File: src/rtl/cc_serializer_sched_if.sv
// Bundles the hit, refill, FIFO-write and serializer-monitor signals of the line scheduler.
// No logic of its own. Timing is set by cc_serializer_sched.
// Backpressure is carried by the ready signals and the FIFO full/afull flags.
interface cc_serializer_sched_if;
    logic         hit_valid_i;
    logic [517:0] hit_data_i;
    logic         hit_ready_o;
    logic         miss_valid_i;
    logic [517:0] miss_data_i;
    logic         miss_ready_o;
    logic         fifo_full_i;
    logic         fifo_afull_i;
    logic         fifo_wren_o;
    logic [517:0] fifo_wdata_o;
    logic         rvalid_i;
    logic         rready_i;
    logic         rlast_i;

    // Scheduler side
    modport slave (
        input  hit_valid_i, hit_data_i,
        output hit_ready_o,
        input  miss_valid_i, miss_data_i,
        output miss_ready_o,
        input  fifo_full_i, fifo_afull_i,
        output fifo_wren_o, fifo_wdata_o,
        input  rvalid_i, rready_i, rlast_i
    );

    // Requester, FIFO and serializer side
    modport master (
        output hit_valid_i, hit_data_i,
        input  hit_ready_o,
        output miss_valid_i, miss_data_i,
        input  miss_ready_o,
        output fifo_full_i, fifo_afull_i,
        input  fifo_wren_o, fifo_wdata_o,
        output rvalid_i, rready_i, rlast_i
    );
endinterface

File: src/rtl/cc_serializer_sched.sv
// Round-robin scheduler: hit-return vs miss-refill lines into the serializer FIFO.
// Latency: the accept cycle is followed by the registered FIFO write on the next cycle.
// Backpressure: grants stop on FIFO full, afull with a pending write, or when the in-flight credit limit is reached.
module cc_serializer_sched #(
    parameter int MAX_LINES = 4,
    parameter int CNT_W     = 3
) (
    input  logic                 clk,
    input  logic                 rst,
    cc_serializer_sched_if.slave bus,
    output logic [CNT_W-1:0]     inflight_o,
    output logic                 idle_o,
    output logic                 err_o
);
    localparam logic [CNT_W:0] MAX_C = (CNT_W+1)'(MAX_LINES);

    logic           grant_en;
    logic           pick_hit;
    logic           grant;
    logic           last_was_miss;
    logic           inc;
    logic           dec;
    logic           cnt_ovf;
    logic           cnt_unf;
    logic           err_set;
    logic [517:0]   win_data;
    logic [CNT_W:0] pending;

    // Grant enable from registered state only, then arbitration between the two paths
    always_comb begin
        pending  = {1'b0, inflight_o} + {{CNT_W{1'b0}}, bus.fifo_wren_o};
        grant_en = !bus.fifo_full_i
                && !(bus.fifo_afull_i && bus.fifo_wren_o)
                && (pending < MAX_C);
        // Hit wins when alone, or on a tie when the previous grant went to miss
        pick_hit = bus.hit_valid_i && (!bus.miss_valid_i || last_was_miss);
        bus.hit_ready_o  = grant_en && pick_hit;
        bus.miss_ready_o = grant_en && bus.miss_valid_i && !pick_hit;
        grant    = bus.hit_ready_o || bus.miss_ready_o;
        win_data = pick_hit ? bus.hit_data_i : bus.miss_data_i;
    end

    // Registered FIFO write port and round-robin pointer; data holds between writes
    always_ff @(posedge clk) begin
        if (rst) begin
            bus.fifo_wren_o  <= 1'b0;
            bus.fifo_wdata_o <= '0;
            last_was_miss    <= 1'b1;
        end else begin
            bus.fifo_wren_o <= grant;
            if (grant) begin
                bus.fifo_wdata_o <= win_data;
                last_was_miss    <= !pick_hit;
            end
        end
    end

    // Credit events: a write adds a line, a serializer last-beat handshake retires one
    always_comb begin
        inc     = bus.fifo_wren_o;
        dec     = bus.rvalid_i && bus.rready_i && bus.rlast_i;
        cnt_ovf = inc && !dec && ({1'b0, inflight_o} == MAX_C);
        cnt_unf = dec && !inc && (inflight_o == '0);
        err_set = (grant && (win_data[514:512] != 3'd0))
               || (bus.fifo_wren_o && bus.fifo_full_i)
               || cnt_ovf || cnt_unf;
    end

    // In-flight counter, saturating at both ends
    always_ff @(posedge clk) begin
        if (rst) begin
            inflight_o <= '0;
        end else if (inc && !dec && !cnt_ovf) begin
            inflight_o <= inflight_o + 1'b1;
        end else if (dec && !inc && !cnt_unf) begin
            inflight_o <= inflight_o - 1'b1;
        end
    end

    // Sticky protocol error, cleared only by reset
    always_ff @(posedge clk) begin
        if (rst) begin
            err_o <= 1'b0;
        end else if (err_set) begin
            err_o <= 1'b1;
        end
    end

    assign idle_o = (inflight_o == '0) && !bus.fifo_wren_o;
endmodule

File: src/flat_wrapper.sv
// flat-port wrapper written by rule: the top's interface ports become plain ports
module cc_serializer_sched_flat 
#(
    parameter int MAX_LINES = 4,
    parameter int CNT_W     = 3
)
  (clk, rst, inflight_o, idle_o, err_o, bus_hit_valid_i, bus_hit_data_i, bus_hit_ready_o, bus_miss_valid_i, bus_miss_data_i, bus_miss_ready_o, bus_fifo_full_i, bus_fifo_afull_i, bus_fifo_wren_o, bus_fifo_wdata_o, bus_rvalid_i, bus_rready_i, bus_rlast_i);
  cc_serializer_sched_if bus_i ();
  input  logic clk;
  input  logic rst;
  output logic [CNT_W-1:0] inflight_o;
  output logic idle_o;
  output logic err_o;
  input wire logic [$bits(bus_i.hit_valid_i)-1:0] bus_hit_valid_i;
  input wire logic [$bits(bus_i.hit_data_i)-1:0] bus_hit_data_i;
  output wire logic [$bits(bus_i.hit_ready_o)-1:0] bus_hit_ready_o;
  input wire logic [$bits(bus_i.miss_valid_i)-1:0] bus_miss_valid_i;
  input wire logic [$bits(bus_i.miss_data_i)-1:0] bus_miss_data_i;
  output wire logic [$bits(bus_i.miss_ready_o)-1:0] bus_miss_ready_o;
  input wire logic [$bits(bus_i.fifo_full_i)-1:0] bus_fifo_full_i;
  input wire logic [$bits(bus_i.fifo_afull_i)-1:0] bus_fifo_afull_i;
  output wire logic [$bits(bus_i.fifo_wren_o)-1:0] bus_fifo_wren_o;
  output wire logic [$bits(bus_i.fifo_wdata_o)-1:0] bus_fifo_wdata_o;
  input wire logic [$bits(bus_i.rvalid_i)-1:0] bus_rvalid_i;
  input wire logic [$bits(bus_i.rready_i)-1:0] bus_rready_i;
  input wire logic [$bits(bus_i.rlast_i)-1:0] bus_rlast_i;
  assign bus_i.hit_valid_i = bus_hit_valid_i;
  assign bus_i.hit_data_i = bus_hit_data_i;
  assign bus_hit_ready_o = bus_i.hit_ready_o;
  assign bus_i.miss_valid_i = bus_miss_valid_i;
  assign bus_i.miss_data_i = bus_miss_data_i;
  assign bus_miss_ready_o = bus_i.miss_ready_o;
  assign bus_i.fifo_full_i = bus_fifo_full_i;
  assign bus_i.fifo_afull_i = bus_fifo_afull_i;
  assign bus_fifo_wren_o = bus_i.fifo_wren_o;
  assign bus_fifo_wdata_o = bus_i.fifo_wdata_o;
  assign bus_i.rvalid_i = bus_rvalid_i;
  assign bus_i.rready_i = bus_rready_i;
  assign bus_i.rlast_i = bus_rlast_i;
  cc_serializer_sched #(.MAX_LINES(MAX_LINES), .CNT_W(CNT_W)) u_core (.clk(clk), .rst(rst), .bus(bus_i), .inflight_o(inflight_o), .idle_o(idle_o), .err_o(err_o));
endmodule
File: config.mk
export PLATFORM = asap7
export DESIGN_NAME = cc_serializer_sched_flat
export DESIGN_NICKNAME = d
export VERILOG_FILES = /design/src/rtl/cc_serializer_sched_if.sv /design/src/rtl/cc_serializer_sched.sv /design/src/flat_wrapper.sv
export SDC_FILE = /design/constraint.sdc
export NUM_CORES = 1
export LEC_CHECK = 0
export ABC_CLOCK_PERIOD_IN_PS = 200
export BUFFER_PORTS_ARGS = -buffer_cell BUFx2_ASAP7_75t_R
export CAP_MARGIN = 10
export CORE_AREA = 1 1 52.7 52.9
export CORNER = BC
export DETAILED_ROUTE_END_ITERATION = 12
export DIE_AREA = 0 0 53.7 53.9
export GPL_TIMING_DRIVEN = 1
export SYNTH_ARGS = -nofsm -noshare
export SYNTH_HDL_FRONTEND = slang
export SYNTH_SLANG_ARGS = --single-unit
File: constraint.sdc
# times in ps, capacitances in fF
create_clock -name clk -period 200 [get_ports clk]
set_input_delay 0 -clock clk [delete_from_list [all_inputs] [get_ports clk]]
set_output_delay 0 -clock clk [all_outputs]
set_load 10 [all_outputs]
File: asap7_excerpts/config.mk
# From asap7/config.mk (excerpt)
# A value set with ?= is a default, which the design's own settings replace.
export DONT_USE_CELLS          = *x1p*_ASAP7* *xp*_ASAP7*
export DONT_USE_CELLS          += SDF* ICG*
export PLACE_DENSITY ?= 0.60
export MIN_ROUTING_LAYER       ?= M2
export MIN_CLK_ROUTING_LAYER   ?= M4
export MAX_ROUTING_LAYER       ?= M7
File: asap7_excerpts/tech.lef
# From asap7/lef/asap7_tech_1x_201209.lef (excerpt)
LAYER M2
  TYPE ROUTING ;
  DIRECTION HORIZONTAL ;
  WIDTH 0.018 ;
  PITCH 0.045 0.036 ;
END M2
LAYER M3
  TYPE ROUTING ;
  DIRECTION VERTICAL ;
  PITCH 0.036 ;
  WIDTH 0.018 ;
END M3
LAYER M4
  TYPE ROUTING ;
  DIRECTION HORIZONTAL ;
  PITCH 0.048 ;
  WIDTH 0.024 ;
END M4
LAYER M5
  TYPE ROUTING ;
  DIRECTION VERTICAL ;
  PITCH 0.048 ;
  WIDTH 0.024 ;
END M5
LAYER M6
  TYPE ROUTING ;
  DIRECTION HORIZONTAL ;
  PITCH 0.064 ;
  WIDTH 0.032 ;
END M6
LAYER M7
  TYPE ROUTING ;
  DIRECTION VERTICAL ;
  PITCH 0.064 ;
  WIDTH 0.032 ;
  TYPE ROUTING ;
  DIRECTION VERTICAL ;
END M7
# From asap7/lef/asap7sc7p5t_28_R_1x_220121a.lef (excerpt)
SITE asap7sc7p5t
  CLASS CORE ;
  SIZE 0.054 BY 0.270 ;
END asap7sc7p5t
File: asap7_excerpts/setRC.tcl
# From asap7/setRC.tcl (excerpt)
# kohm/um and fF/um, for estimates until the routed wires are extracted.
set_layer_rc -layer M2 -resistance 4.62311E-02 -capacitance 1.84542E-01
set_layer_rc -layer M3 -resistance 3.63251E-02 -capacitance 1.53955E-01
set_layer_rc -layer M4 -resistance 2.03083E-02 -capacitance 1.89434E-01
set_layer_rc -layer M5 -resistance 1.93005E-02 -capacitance 1.71593E-01
set_layer_rc -layer M6 -resistance 1.18619E-02 -capacitance 1.76146E-01
set_layer_rc -layer M7 -resistance 1.25311E-02 -capacitance 1.47030E-01
set_wire_rc -signal -resistance 3.23151E-02 -capacitance 1.73323E-01
set_wire_rc -clock -resistance 5.13971E-02 -capacitance 1.44549E-01
File: asap7_excerpts/cells.lib
/* Parts of the Liberty data used for synthesis and timing (excerpt, values as in the source). It
   holds, for a selection of cell families, the type with the most total area after synthesis of the
   first run. Some cells of the worst setup path after synthesis of the first run are included.
   Delay tables are given for some arcs of that path, cut to the rows and columns near its slews and
   loads. Units and nominal conditions, the same in each file, are given once. Everything else is
   left out. */
/* asap7/lib/NLDM/asap7sc7p5t_AO_RVT_FF_nldm_211120.lib.gz */
library (asap7sc7p5t_AO_RVT_FF_nldm_211120) {
  delay_model : table_lookup;
  capacitive_load_unit (1,ff);
  leakage_power_unit : "1pW";
  time_unit : "1ps";
  voltage_unit : "1V";
  nom_temperature : 0;
  nom_voltage : 0.77;
  operating_conditions (PVT_0P77V_0C) {
    process : 1;
    temperature : 0;
    voltage : 0.77;
  }
  cell (AOI211x1_ASAP7_75t_R) {
    area : 0.17496;
    leakage_power () {
      value : 49.4074;
    }
    pin (Y) {
      direction : output;
      function : "(!A1 * !B * !C) + (!A2 * !B * !C)";
    }
    pin (A1) {
      direction : input;
      capacitance : 0.91577;
    }
    pin (A2) {
      direction : input;
      capacitance : 0.997;
    }
    pin (B) {
      direction : input;
      capacitance : 0.975073;
    }
    pin (C) {
      direction : input;
      capacitance : 1.05968;
    }
  }
}
/* asap7/lib/NLDM/asap7sc7p5t_INVBUF_RVT_FF_nldm_220122.lib.gz */
library (asap7sc7p5t_INVBUF_RVT_FF_nldm_211120) {
  lu_table_template (delay_template_7x7_x1) {
    variable_1 : input_net_transition;
    variable_2 : total_output_net_capacitance;
  }
  cell (BUFx6f_ASAP7_75t_R) {
    area : 0.1458;
    pin (Y) {
      direction : output;
      function : "A";
      timing () {
        related_pin : "A";
        timing_sense : positive_unate;
        timing_type : combinational;
        cell_rise (delay_template_7x7_x1) {
          index_1 ("20, 40, 80");
          index_2 ("5.76, 11.52, 23.04");
          values ( \
            "17.0001, 19.9247, 25.3504", \
            "20.5212, 23.5191, 28.9429", \
            "25.1298, 28.2278, 33.6601" \
          );
        }
        cell_fall (delay_template_7x7_x1) {
          index_1 ("5, 10, 20, 40");
          index_2 ("5.76, 11.52");
          values ( \
            "13.293, 16.0337", \
            "14.9841, 17.745", \
            "18.0847, 20.795", \
            "22.59, 25.426" \
          );
        }
      }
    }
    pin (A) {
      direction : input;
      capacitance : 1.33316;
    }
  }
  cell (INVx3_ASAP7_75t_R) {
    area : 0.0729;
    pin (Y) {
      direction : output;
      function : "!A";
      timing () {
        related_pin : "A";
        timing_sense : negative_unate;
        timing_type : combinational;
        cell_fall (delay_template_7x7_x1) {
          index_1 ("10, 20, 40");
          index_2 ("11.52, 23.04");
          values ( \
            "13.435, 22.4194", \
            "16.7122, 25.6521", \
            "21.7159, 32.1808" \
          );
        }
      }
    }
    pin (A) {
      direction : input;
      capacitance : 1.95945;
    }
  }
}
/* asap7/lib/NLDM/asap7sc7p5t_OA_RVT_FF_nldm_211120.lib.gz */
library (asap7sc7p5t_OA_RVT_FF_nldm_211120) {
  cell (OA21x2_ASAP7_75t_R) {
    area : 0.10206;
    leakage_power () {
      value : 118.393;
    }
    pin (Y) {
      direction : output;
      function : "(A1 * B) + (A2 * B)";
    }
    pin (A1) {
      direction : input;
      capacitance : 0.618357;
    }
    pin (A2) {
      direction : input;
      capacitance : 0.64849;
    }
    pin (B) {
      direction : input;
      capacitance : 0.636321;
    }
  }
}
/* asap7/lib/NLDM/asap7sc7p5t_SIMPLE_RVT_FF_nldm_211120.lib.gz */
library (asap7sc7p5t_SIMPLE_RVT_FF_nldm_250407) {
  lu_table_template (delay_template_7x7) {
    variable_1 : input_net_transition;
    variable_2 : total_output_net_capacitance;
  }
  cell (AND2x2_ASAP7_75t_R) {
    area : 0.08748;
    pin (Y) {
      direction : output;
      function : "(A * B)";
      timing () {
        related_pin : "B";
        timing_sense : positive_unate;
        timing_type : combinational;
        cell_rise (delay_template_7x7) {
          index_1 ("10, 20");
          index_2 ("1.44, 2.88");
          values ( \
            "16.0074, 18.5079", \
            "18.674, 21.1732" \
          );
        }
      }
    }
    pin (A) {
      direction : input;
      capacitance : 0.565527;
    }
    pin (B) {
      direction : input;
      capacitance : 0.577011;
    }
  }
  cell (NOR2x2_ASAP7_75t_R) {
    area : 0.1458;
    pin (Y) {
      direction : output;
      function : "(!A * !B)";
      timing () {
        related_pin : "B";
        timing_sense : negative_unate;
        timing_type : combinational;
        cell_rise (delay_template_7x7) {
          index_1 ("5, 10");
          index_2 ("5.76, 11.52");
          values ( \
            "11.8775, 19.3542", \
            "13.4041, 20.9057" \
          );
        }
      }
    }
    pin (A) {
      direction : input;
      capacitance : 2.10831;
    }
    pin (B) {
      direction : input;
      capacitance : 2.22658;
    }
  }
  cell (OR3x1_ASAP7_75t_R) {
    area : 0.08748;
    pin (Y) {
      direction : output;
      function : "(A) + (B) + (C)";
      timing () {
        related_pin : "A";
        timing_sense : positive_unate;
        timing_type : combinational;
        cell_fall (delay_template_7x7) {
          index_1 ("20, 40, 80");
          index_2 ("0.72, 1.44");
          values ( \
            "22.079, 24.6317", \
            "26.5332, 29.1725", \
            "33.1559, 35.8486" \
          );
        }
      }
    }
    pin (A) {
      direction : input;
      capacitance : 0.653695;
    }
    pin (B) {
      direction : input;
      capacitance : 0.613187;
    }
    pin (C) {
      direction : input;
      capacitance : 0.646268;
    }
  }
}
/* asap7/lib/NLDM/asap7sc7p5t_SEQ_RVT_FF_nldm_220123.lib */
library (asap7sc7p5t_SEQ_RVT_FF_nldm_220123) {
  lu_table_template (delay_template_7x7) {
    variable_1 : input_net_transition;
    variable_2 : total_output_net_capacitance;
  }
  cell (DFFHQNx1_ASAP7_75t_R) {
    area : 0.2916;
    leakage_power () {
      value : 150.698;
    }
    pin (QN) {
      direction : output;
      function : "IQN";
      timing () {
        related_pin : "CLK";
        timing_sense : non_unate;
        timing_type : rising_edge;
        cell_rise (delay_template_7x7) {
          index_1 ("5, 10, 20");
          index_2 ("0.72, 1.44, 2.88");
          values ( \
            "33.7549, 37.0862, 42.5329", \
            "35.3278, 38.6193, 44.0722", \
            "37.8917, 41.225, 46.6707" \
          );
        }
      }
    }
    pin (CLK) {
      direction : input;
      capacitance : 0.52201;
    }
    pin (D) {
      direction : input;
      capacitance : 0.62135;
    }
    ff (IQN,IQNN) {
      clocked_on : "CLK";
      next_state : "!D";
    }
  }
}
* After elaboration in Yosys (flattened, before gate mapping)
Cells that the tools add are included.
Cells by class: equal/unequal tests 1, shifts and indexed selects 0, bitwise operators 0, $mul 0, $lt $le $gt $ge 1, reduce and logical (&&, ||, !) cells 34, add/sub/neg operators 3, multiplexer cells 3, divide/modulo/power cells 0
Operator list (number):
- 518-bit two-way mux | 1
- 1-bit logical AND | 18
- 1-bit logical NOT | 8
- 3-bit two-way mux | 2
- 1-bit logical OR | 5
- 3-bit by 1-bit adder with 4-bit output | 1
- 4-bit by 3-bit less-than comparator with 1-bit output (second input constant) | 1
- 3-bit by 1-bit adder with 3-bit output (second input constant) | 1
- 3-bit equality test (second input constant) | 1
- 3-bit logical NOT | 1
- 3-bit nonzero test | 1
- 3-bit by 1-bit subtractor with 3-bit output (second input constant) | 1
- 2-bit nonzero test | 1
Word-level totals: memory bits (read-only) 0, register bits 524, bits in latches 0, memory bits (writable) 0, memories kept 0, bits of input ports 1045

* Depth between registers and ports, before layout
Gate-level depths: netlist of the first run.
word-level depth 11, mapped depth 8, depth with buffers taken out 4

* Least setup slack after synthesis of the first run
No wires, ideal clock.
kind reg2reg, start register u_core.inflight_o[2], end register, netlist name u_core.bus.fifo_wren_o, setup slack 4.1 ps, stages on the path, launching flop included 9, arrival 180.9 ps, setup time 15.0 ps, data required time 185.0 ps, path through DFFHQNx1 > BUFx3 > INVx3 > OR3x1 > BUFx6f > NOR2x2 > BUFx6f > BUFx4f > AND2x2
Between the ends: word-level cells in the longest chain between the ends 6, elaborated cells between the ends (all ways) 7, classes of those cells add/sub (1); order compare (1); reduce/logical (5)
RTL lines:
- start, declared | RTL line cc_serializer_sched.sv:11 | output logic [CNT_W-1:0] inflight_o,
- start signal, assigned | RTL line cc_serializer_sched.sv:74 | inflight_o <= inflight_o + 1'b1;
- start signal, assigned | RTL line cc_serializer_sched.sv:76 | inflight_o <= inflight_o - 1'b1;
- 3-bit by 1-bit adder with 4-bit output * | RTL line cc_serializer_sched.sv:31 | pending = {1'b0, inflight_o} + {{CNT_W{1'b0}}, bus.fifo_wren_o};
- 4-bit by 3-bit less-than comparator with 1-bit output * | RTL line cc_serializer_sched.sv:34 | && (pending < MAX_C);
- 1-bit logical AND * | RTL line cc_serializer_sched.sv:34
- 1-bit logical AND (2 in a row) | RTL line cc_serializer_sched.sv:38 | bus.miss_ready_o = grant_en && bus.miss_valid_i && !pick_hit;
- 1-bit logical OR * | RTL line cc_serializer_sched.sv:39 | grant = bus.hit_ready_o || bus.miss_ready_o;
Mark *: on every way between the ends. The rest lies on a longest branch, timed or not. A chain may end at the register's enable or synchronous reset.

* Final worst setup path of the first run
start register u_core.inflight_o[2], end register, netlist name u_core.bus.fifo_wdata_o[403]
Between the ends: word-level cells in the longest chain between the ends 6, elaborated cells between the ends (all ways) 7, classes of those cells add/sub (1); order compare (1); reduce/logical (5)
RTL lines (RTL line):
- 3-bit by 1-bit adder with 4-bit output * | cc_serializer_sched.sv:31
- 4-bit by 3-bit less-than comparator with 1-bit output * | cc_serializer_sched.sv:34
- 1-bit logical AND * | cc_serializer_sched.sv:34
- 1-bit logical AND (2 in a row) | cc_serializer_sched.sv:38
- 1-bit logical OR * | cc_serializer_sched.sv:39
Marks and branches as above.

* Cells and area after synthesis of the first run, for the excerpt's cell types
Instances and area:
- DFFHQNx1 | number 524, area of all instances 152.798 sq um
- AOI211x1 | number 518, area of all instances 90.629 sq um
- OA21x2 | number 527, area of all instances 53.786 sq um
- BUFx6f | number 57, area of all instances 8.311 sq um
- OR3x1 | number 3, area of all instances 0.262 sq um
- NOR2x2 | number 1, area of all instances 0.146 sq um
- AND2x2 | number 1, area of all instances 0.087 sq um
- INVx3 | number 1, area of all instances 0.073 sq um
- other types (19) | number 1944, area of all instances 157.551 sq um
- total | number 3576, area of all instances 463.644 sq um

* Worst setup path after synthesis of the first run, arc by arc
No wires, ideal clock.
Start of the path: kind reg2reg, clock arrival at the launching flip-flop 0.0 ps
Arc by arc:
- DFFHQNx1 | pins CLK->QN, edges rise->rise, input transition 0.0 ps, fanout 1, load 0.69 fF, arc delay 32.1 ps
- BUFx3 | pins A->Y, edges rise->rise, input transition 12.4 ps, fanout 7, load 6.33 fF, arc delay 18.9 ps
- INVx3 | pins A->Y, edges rise->fall, input transition 15.8 ps, fanout 6, load 13.16 fF, arc delay 16.6 ps
- OR3x1 | pins A->Y, edges fall->fall, input transition 24.5 ps, fanout 1, load 1.33 fF, arc delay 25.3 ps
- BUFx6f | pins A->Y, edges fall->fall, input transition 11.8 ps, fanout 8, load 6.84 fF, arc delay 16.1 ps
- NOR2x2 | pins B->Y, edges fall->rise, input transition 9.3 ps, fanout 6, load 8.00 fF, arc delay 16.1 ps
- BUFx6f | pins A->Y, edges rise->rise, input transition 30.1 ps, fanout 10, load 9.25 fF, arc delay 20.6 ps
- BUFx4f | pins A->Y, edges rise->rise, input transition 13.2 ps, fanout 10, load 8.74 fF, arc delay 19.1 ps
- AND2x2 | pins B->Y, edges rise->rise, input transition 16.2 ps, fanout 1, load 0.62 fF, arc delay 16.2 ps
End of the path: arrival 180.9 ps, data required time 185.0 ps, setup slack 4.1 ps

==> results of run 1 <==
[flip-flops by register name (all words and copies together) (netlist names)]
register and cells:
u_core.bus.fifo_wdata_o 518, u_core.last_was_miss 1, u_core.inflight_o 3, u_core.bus.fifo_wren_o 1, u_core.err_o 1
[final timing paths]
kind,from,end,depth (start not counted)
hold reg to reg,u_core.bus.fifo_wdata_o[71],u_core.bus.fifo_wdata_o[71],2
setup / recovery,u_core.inflight_o[2],u_core.bus.fifo_wdata_o[403],7
hold / removal,bus_miss_data_i[360],u_core.bus.fifo_wdata_o[360],5
setup reg to reg,u_core.inflight_o[2],u_core.bus.fifo_wdata_o[403],7
[layout by cell type (no fill, tap or decap), types with 3 or more instances in the layout]
cell type / instances
BUFx12f: 109
AND4x1: 4
BUFx24: 28
OA21x2: 527
BUFx12: 5
AND3x1: 518
AO21x1: 4
DFFHQNx1: 524
BUFx6f: 122
INVx1: 530
AOI21x1: 520
AOI211x1: 518
BUFx2: 4100
BUFx16f: 6
INVx3: 6
BUFx4f: 16
OR4x1: 3
BUFx3: 139
[stage by stage]
stage / worst slack [ps] / area [um^2] / setup TNS (ps) / util
2_1_floorplan: 4.05 / 464 / 0 / -
3_3_place_gp: -23.7 / 594 / -5518 / 0.223
3_5_place_dp: -26.3 / 594 / -6270 / 0.223
4_1_cts: -56.5 / 720 / -18004 / 0.270
5_1_grt: -49.6 / 824 / -21061 / 0.309
6_report: -47.7 / 824 / -14609 / 0.309
[cells by family after synthesis]
family	count (synthesis)
buffers and inverters	936
flip-flops	524
AND/OR/NAND/NOR	542
AO/OA/AOI/OAI	1573
XOR/XNOR	1
[power by group through the flow]
stage	Sequential, mW	Clock, mW	Combinational [mW]
after floorplan	4.67	0	3.39
after global placement	4.70	0	4.78
after detailed placement	4.71	0	4.79
after CTS	4.58	3.91	5.62
after global routing	4.60	3.99	6.48
final	4.59	3.86	6.33
[critical path, stage by stage (launching register included)]
cell	delay, ps
DFFHQNx1	45
INVx3	7
OR3x4	41
BUFx3	20
BUFx3	16
BUFx10	21
OA21x2	37
AOI211x1	11
[per-layer routing]
layer,GRT usage,up-vias
M7,0,-
M6,0.00133,12
M5,0.0470,62
M4,0.0697,1416
M3,0.192,6233
M2,0.222,30705
M1,-,20677
[what timing repair did]
item | in CTS | in global routing
endpoints found under the hold margin | 524 | 520
setup buffers | 40 | 22
resized for setup | 279 | 66
pin swaps | 10 | 36
hold buffers | 1150 | 1382
setup endpoints to repair | 608 | 523
gates cloned | 61 | 7
[layout make-up]
cell class | count | area (um^2) | share of cell area
tap | 575 | 16.8 | 0.0204
sequential | 524 | 153 | 0.186
clock inverter | 10 | 1.25 | 0.00152
inverter | 532 | 23.3 | 0.0283
timing repair buffer | 4485 | 361 | 0.438
multi-input combinational | 2116 | 254 | 0.309
clock buffer | 43 | 14.7 | 0.0178
==> impl_metrics.tcl, run 1 <==
set metrics [dict create \
    dp_hpwl_mm 22.3 \
    synth_area_um2 464 \
    clk_pin_slew_ps 17 \
    place.gp.congestion 0.691 \
    grt-ovfl-total 0 \
    core_area_um2 2660 \
    startpoint_type "flip-flop" \
    synth_common_cells "INVx1 (531), OA21x2 (527), DFFHQNx1 (524)" \
    r2r_setup_slack_ps -48 \
    synth-simple-area-share 0.103 \
    cts_buffer_depth 3 \
    n_antenna_cell 0 \
    instances_no_fill 8285 \
    drive_gt1_frac 0.659 \
    via_per_inst 7.13 \
    ir_drop_v 0.0105 \
    clk-insertion-delay-late_ps 82 \
    top_layer "M7" \
    routed_wl_mm 29.0 \
    p_comb_frac 0.428 \
    yosysSeqAreaShare 0.330 \
    htree_levels 1 \
    grt_use_total 0.107 \
    grt_max_degree 66 \
    yosysMostFrequentCell "INVx1" \
    dr_wl_m4_mm 4.80 \
    die_y_um 53.9 \
    finalHoldViolations 517 \
    cap_violations 0 \
    remaining_drc_errors 0 \
    synth-seq-cells 524 \
    m2Wirelength_mm 9.26 \
    nets 8733 \
    hp-class "in2reg" \
    seq_power_share 0.311 \
    route.m3.wl_mm 12.3 \
    start_util 0.174 \
    leakagePower_nw 473 \
    drt_iter0_drc 847 \
    post-route-min-period_ps 248 \
    switchingPower_mw 5.30 \
    path_class "reg2reg" \
    grt_pass1_wl_mm 35.7 \
    synthTopCellsByArea "DFFHQNx1 (33%), AOI211x1 (20%), AOI21x1 (13%)" \
    tightest_slew_ps 209 \
    critPathRequiredTime_ps 267 \
    wl_per_cell_um 3.49 \
    synth_comb_area_leader "compound AO/OA/AOI/OAI gates" \
    period_share 1.24 \
    cts.sinks 524 \
    setup_violations 524 \
    cts_tree "built" \
    rsz0062_at_grt "true" \
    fillers 10899 \
    ant_nets 0 \
    postSynthCellCount 3576 \
    yosysWarnings 1 \
    synth_compound_area_frac 0.444 \
    critPathCaptureType "flip-flop" \
    power.total_mw 14.8 \
    violations "hold timing, setup timing" \
    syn_area_per_cell_um2 0.130 \
    worstPathMaxFanout 57 \
    hold_ws_ps -39.9 \
    synth-adder-area-share 0 \
    areaGrowthSynthToFinish_pct 77.6 \
    row_count 191 \
    p_int_mw 9.47 \
    worst_clock_skew_ps 16.0 \
    dp_cells 5593 \
    cp.arrival_ps 315 \
    synthXorXnorAreaFrac 0.000346 \
    io_buffers 1570 \
    powerDensity_nw_per_um2 17900 \
    cts-root-buf "BUFx16f" \
    relSlewSlack 0.347 \
    die_x_um 53.7 \
    slew_violations 0 \
    timing.fmax_mhz 4040 \
    numCtsBuffers 29 \
    via_count 59105 \
    synth-main-ff-cell "DFFHQNx1" \
    pin_count 1571 \
    status "finished, violations left" \
    synth.distinct_cells 27 \
    synth_top_cell_by_area "DFFHQNx1" \
    dieArea_um2 2890 \
    grt_pass1_vias 46271 \
    clockPowerShare 0.261 \
    drt_pass1_iterations 6 \
    yosysTopAreaCellShare 0.330 \
    swShare 0.359 \
    synthArstFlopShare 0 \
    layout_setup_ws_ps -47.7 \
    synth_fp_nets 4621 \
]
Power figures use the tool's default switching activity.
==> inputs of run 2 (changes only) <==
--- a/config.mk
+++ b/config.mk
@@ -13,6 +13,7 @@
 export DETAILED_ROUTE_END_ITERATION = 12
 export DIE_AREA = 0 0 53.7 53.9
 export GPL_TIMING_DRIVEN = 1
+export RECOVER_POWER = 25
 export SYNTH_ARGS = -nofsm -noshare
 export SYNTH_HDL_FRONTEND = slang
 export SYNTH_SLANG_ARGS = --single-unit
==> impl_metrics.tcl, run 2 (synthesis results as in run 1) <==
set metrics [dict create \
    status "finished, violations left" \
    violations "hold timing, setup timing" \
    drt_iter0_drc 847 \
    drt_pass1_iterations 6 \
    largest_register_ffs 518 \
    die_x_um 53.7 \
    seq_power_share 0.311 \
    grt-ovfl-total 0 \
    finalSetupTns_ps -14598 \
    ant_nets 0 \
    clk-insertion-delay-late_ps 82 \
    critPathSlowestCell "DFFHQNx1" \
    reg_top3 "u_core.bus.fifo_wdata_o: 518 flops, u_core.inflight_o: 3 flops" \
    numCtsBuffers 29 \
    wl_per_cell_um 3.49 \
    via_per_inst 7.13 \
    regMostFlops "u_core.bus.fifo_wdata_o" \
    layout_setup_ws_ps -47.7 \
    p_comb_frac 0.428 \
    grt_max_degree 66 \
    m2Wirelength_mm 9.26 \
    cp.arrival_ps 315 \
    die_y_um 53.9 \
    htree_levels 1 \
    timing.fmax_mhz 4040 \
    cts_tree "built" \
    nets 8733 \
    worstRegToRegCells 7 \
    path_class "reg2reg" \
    routed_wl_mm 29.0 \
    via_count 59112 \
    most-common-layout-cells "BUFx2 (4101), INVx1 (530), OA21x2 (527)" \
    areaGrowthSynthToFinish_pct 77.6 \
    tightest_slew_ps 209 \
    row_count 191 \
    remaining_drc_errors 0 \
    drive_gt1_frac 0.659 \
    post-route-min-period_ps 248 \
    dr_wl_m4_mm 4.80 \
    worstPathMaxFanout 57 \
    switchingPower_mw 5.30 \
    setup_violations 524 \
    io_buffers 1570 \
    route.m3.wl_mm 12.3 \
    start_util 0.174 \
    crit_path_frequent_cell "BUFx3" \
    cap_violations 0 \
    grt_pass1_vias 46271 \
    critPathRequiredTime_ps 267 \
    dieArea_um2 2890 \
    grt_pass1_wl_mm 35.7 \
    core_area_um2 2660 \
    slew_violations 0 \
    dp_hpwl_mm 22.3 \
    cts_buffer_depth 3 \
    place.gp.congestion 0.691 \
    hp-class "in2reg" \
    ir_drop_v 0.0105 \
    crit_chain "INVx3 > OR3x4 > BUFx3 > BUFx3 > BUFx10 > OA21x2 > AOI211x1" \
    powerDensity_nw_per_um2 17900 \
    hold_depth 5 \
    finalHoldViolations 517 \
    fin_util 0.309 \
    hold_ws_ps -39.9 \
    n_antenna_cell 0 \
    cts.sinks 524 \
    final_common_cell "BUFx2" \
    rsz0062_at_grt "true" \
    worst_clock_skew_ps 16.0 \
    cts-root-buf "BUFx16f" \
    cp_slowest_stage_delay_ps 45 \
    power.total_mw 14.8 \
    critPathCaptureType "flip-flop" \
    p_int_mw 9.47 \
    clk_pin_slew_ps 17 \
    grt_use_total 0.107 \
    relSlewSlack 0.347 \
    leakagePower_nw 473 \
    pin_count 1571 \
    period_share 1.24 \
    fillers 10900 \
    clockPowerShare 0.261 \
    startpoint_type "flip-flop" \
    swShare 0.359 \
]
-- run 2: worst max-delay path: cells and delay by family, from the launching register on --
| kind | cells | cell delay [ps] |
|---|---|---|
| AOI/OAI and AO/OA | 2 | 47 |
| and+or+nand+nor | 1 | 41 |
| buffers and inverters | 4 | 64 |
| DFF | 1 | 45 |
-- run 2: worst paths after layout --
| path | startpoint | to | slack, ps |
|---|---|---|---|
| min reg2reg | u_core.bus.fifo_wdata_o[71] | u_core.bus.fifo_wdata_o[71] | 47 |
| min | bus_miss_data_i[360] | u_core.bus.fifo_wdata_o[360] | -40 |
| max | u_core.inflight_o[2] | u_core.bus.fifo_wdata_o[403] | -48 |
| max reg2reg | u_core.inflight_o[2] | u_core.bus.fifo_wdata_o[403] | -48 |
-- run 2: per-layer routing --
layer  global-route usage  vias to the layer above  part of all wire
M1                      -                    20677                 -
M2                  0.222                    30709              0.32
M3                  0.192                     6236              0.43
M4                 0.0697                     1416              0.17
M5                 0.0470                       62             0.084
M6                0.00133                       12            0.0036
M7                      0                        -           0.00062
-- run 2: power groups by stage --
stage | logic (mW) | registers [mW] | clock network [mW]
after global routing | 6.48 | 4.60 | 3.99
after floorplan | 3.39 | 4.67 | 0
after detailed placement | 4.79 | 4.71 | 0
final | 6.33 | 4.59 | 3.86
after CTS | 5.62 | 4.58 | 3.91
after global placement | 4.78 | 4.70 | 0
-- run 2: repair_timing --
action                                  4_1_cts  5_1_grt
setup buffers                                40       22
pin swaps                                    10       36
gates resized for setup                     279       66
gates cloned                                 61        7
hold buffers                               1150     1382
endpoints found under the hold margin       524      520
endpoints found under the setup margin      608      523
-- run 2: final cells by class --
cell class,instances,area (um^2),area share
Timing Repair Buffer,4485,360,0.438
Multi-Input combinational cell,2116,254,0.309
Sequential cell,524,153,0.186
Inverter,532,23.3,0.0283
Tap cell,575,16.8,0.0204
Clock buffer,43,14.7,0.0178
Clock inverter,10,1.25,0.00152
-- run 2: stage by stage --
| step | cells | setup slack (ps) | hold WS, ps | area [um^2] |
|---|---|---|---|---|
| after floorplan | 3576 | 4.05 | 8.86 | 464 |
| after global placement | 5593 | -23.7 | 22.0 | 594 |
| after detailed placement | 5593 | -26.3 | 22.2 | 594 |
| after CTS | 6893 | -56.5 | -94.9 | 720 |
| after global routing | 8285 | -49.6 | -48.7 | 823 |
| final | 8285 | -47.7 | -39.9 | 823 |
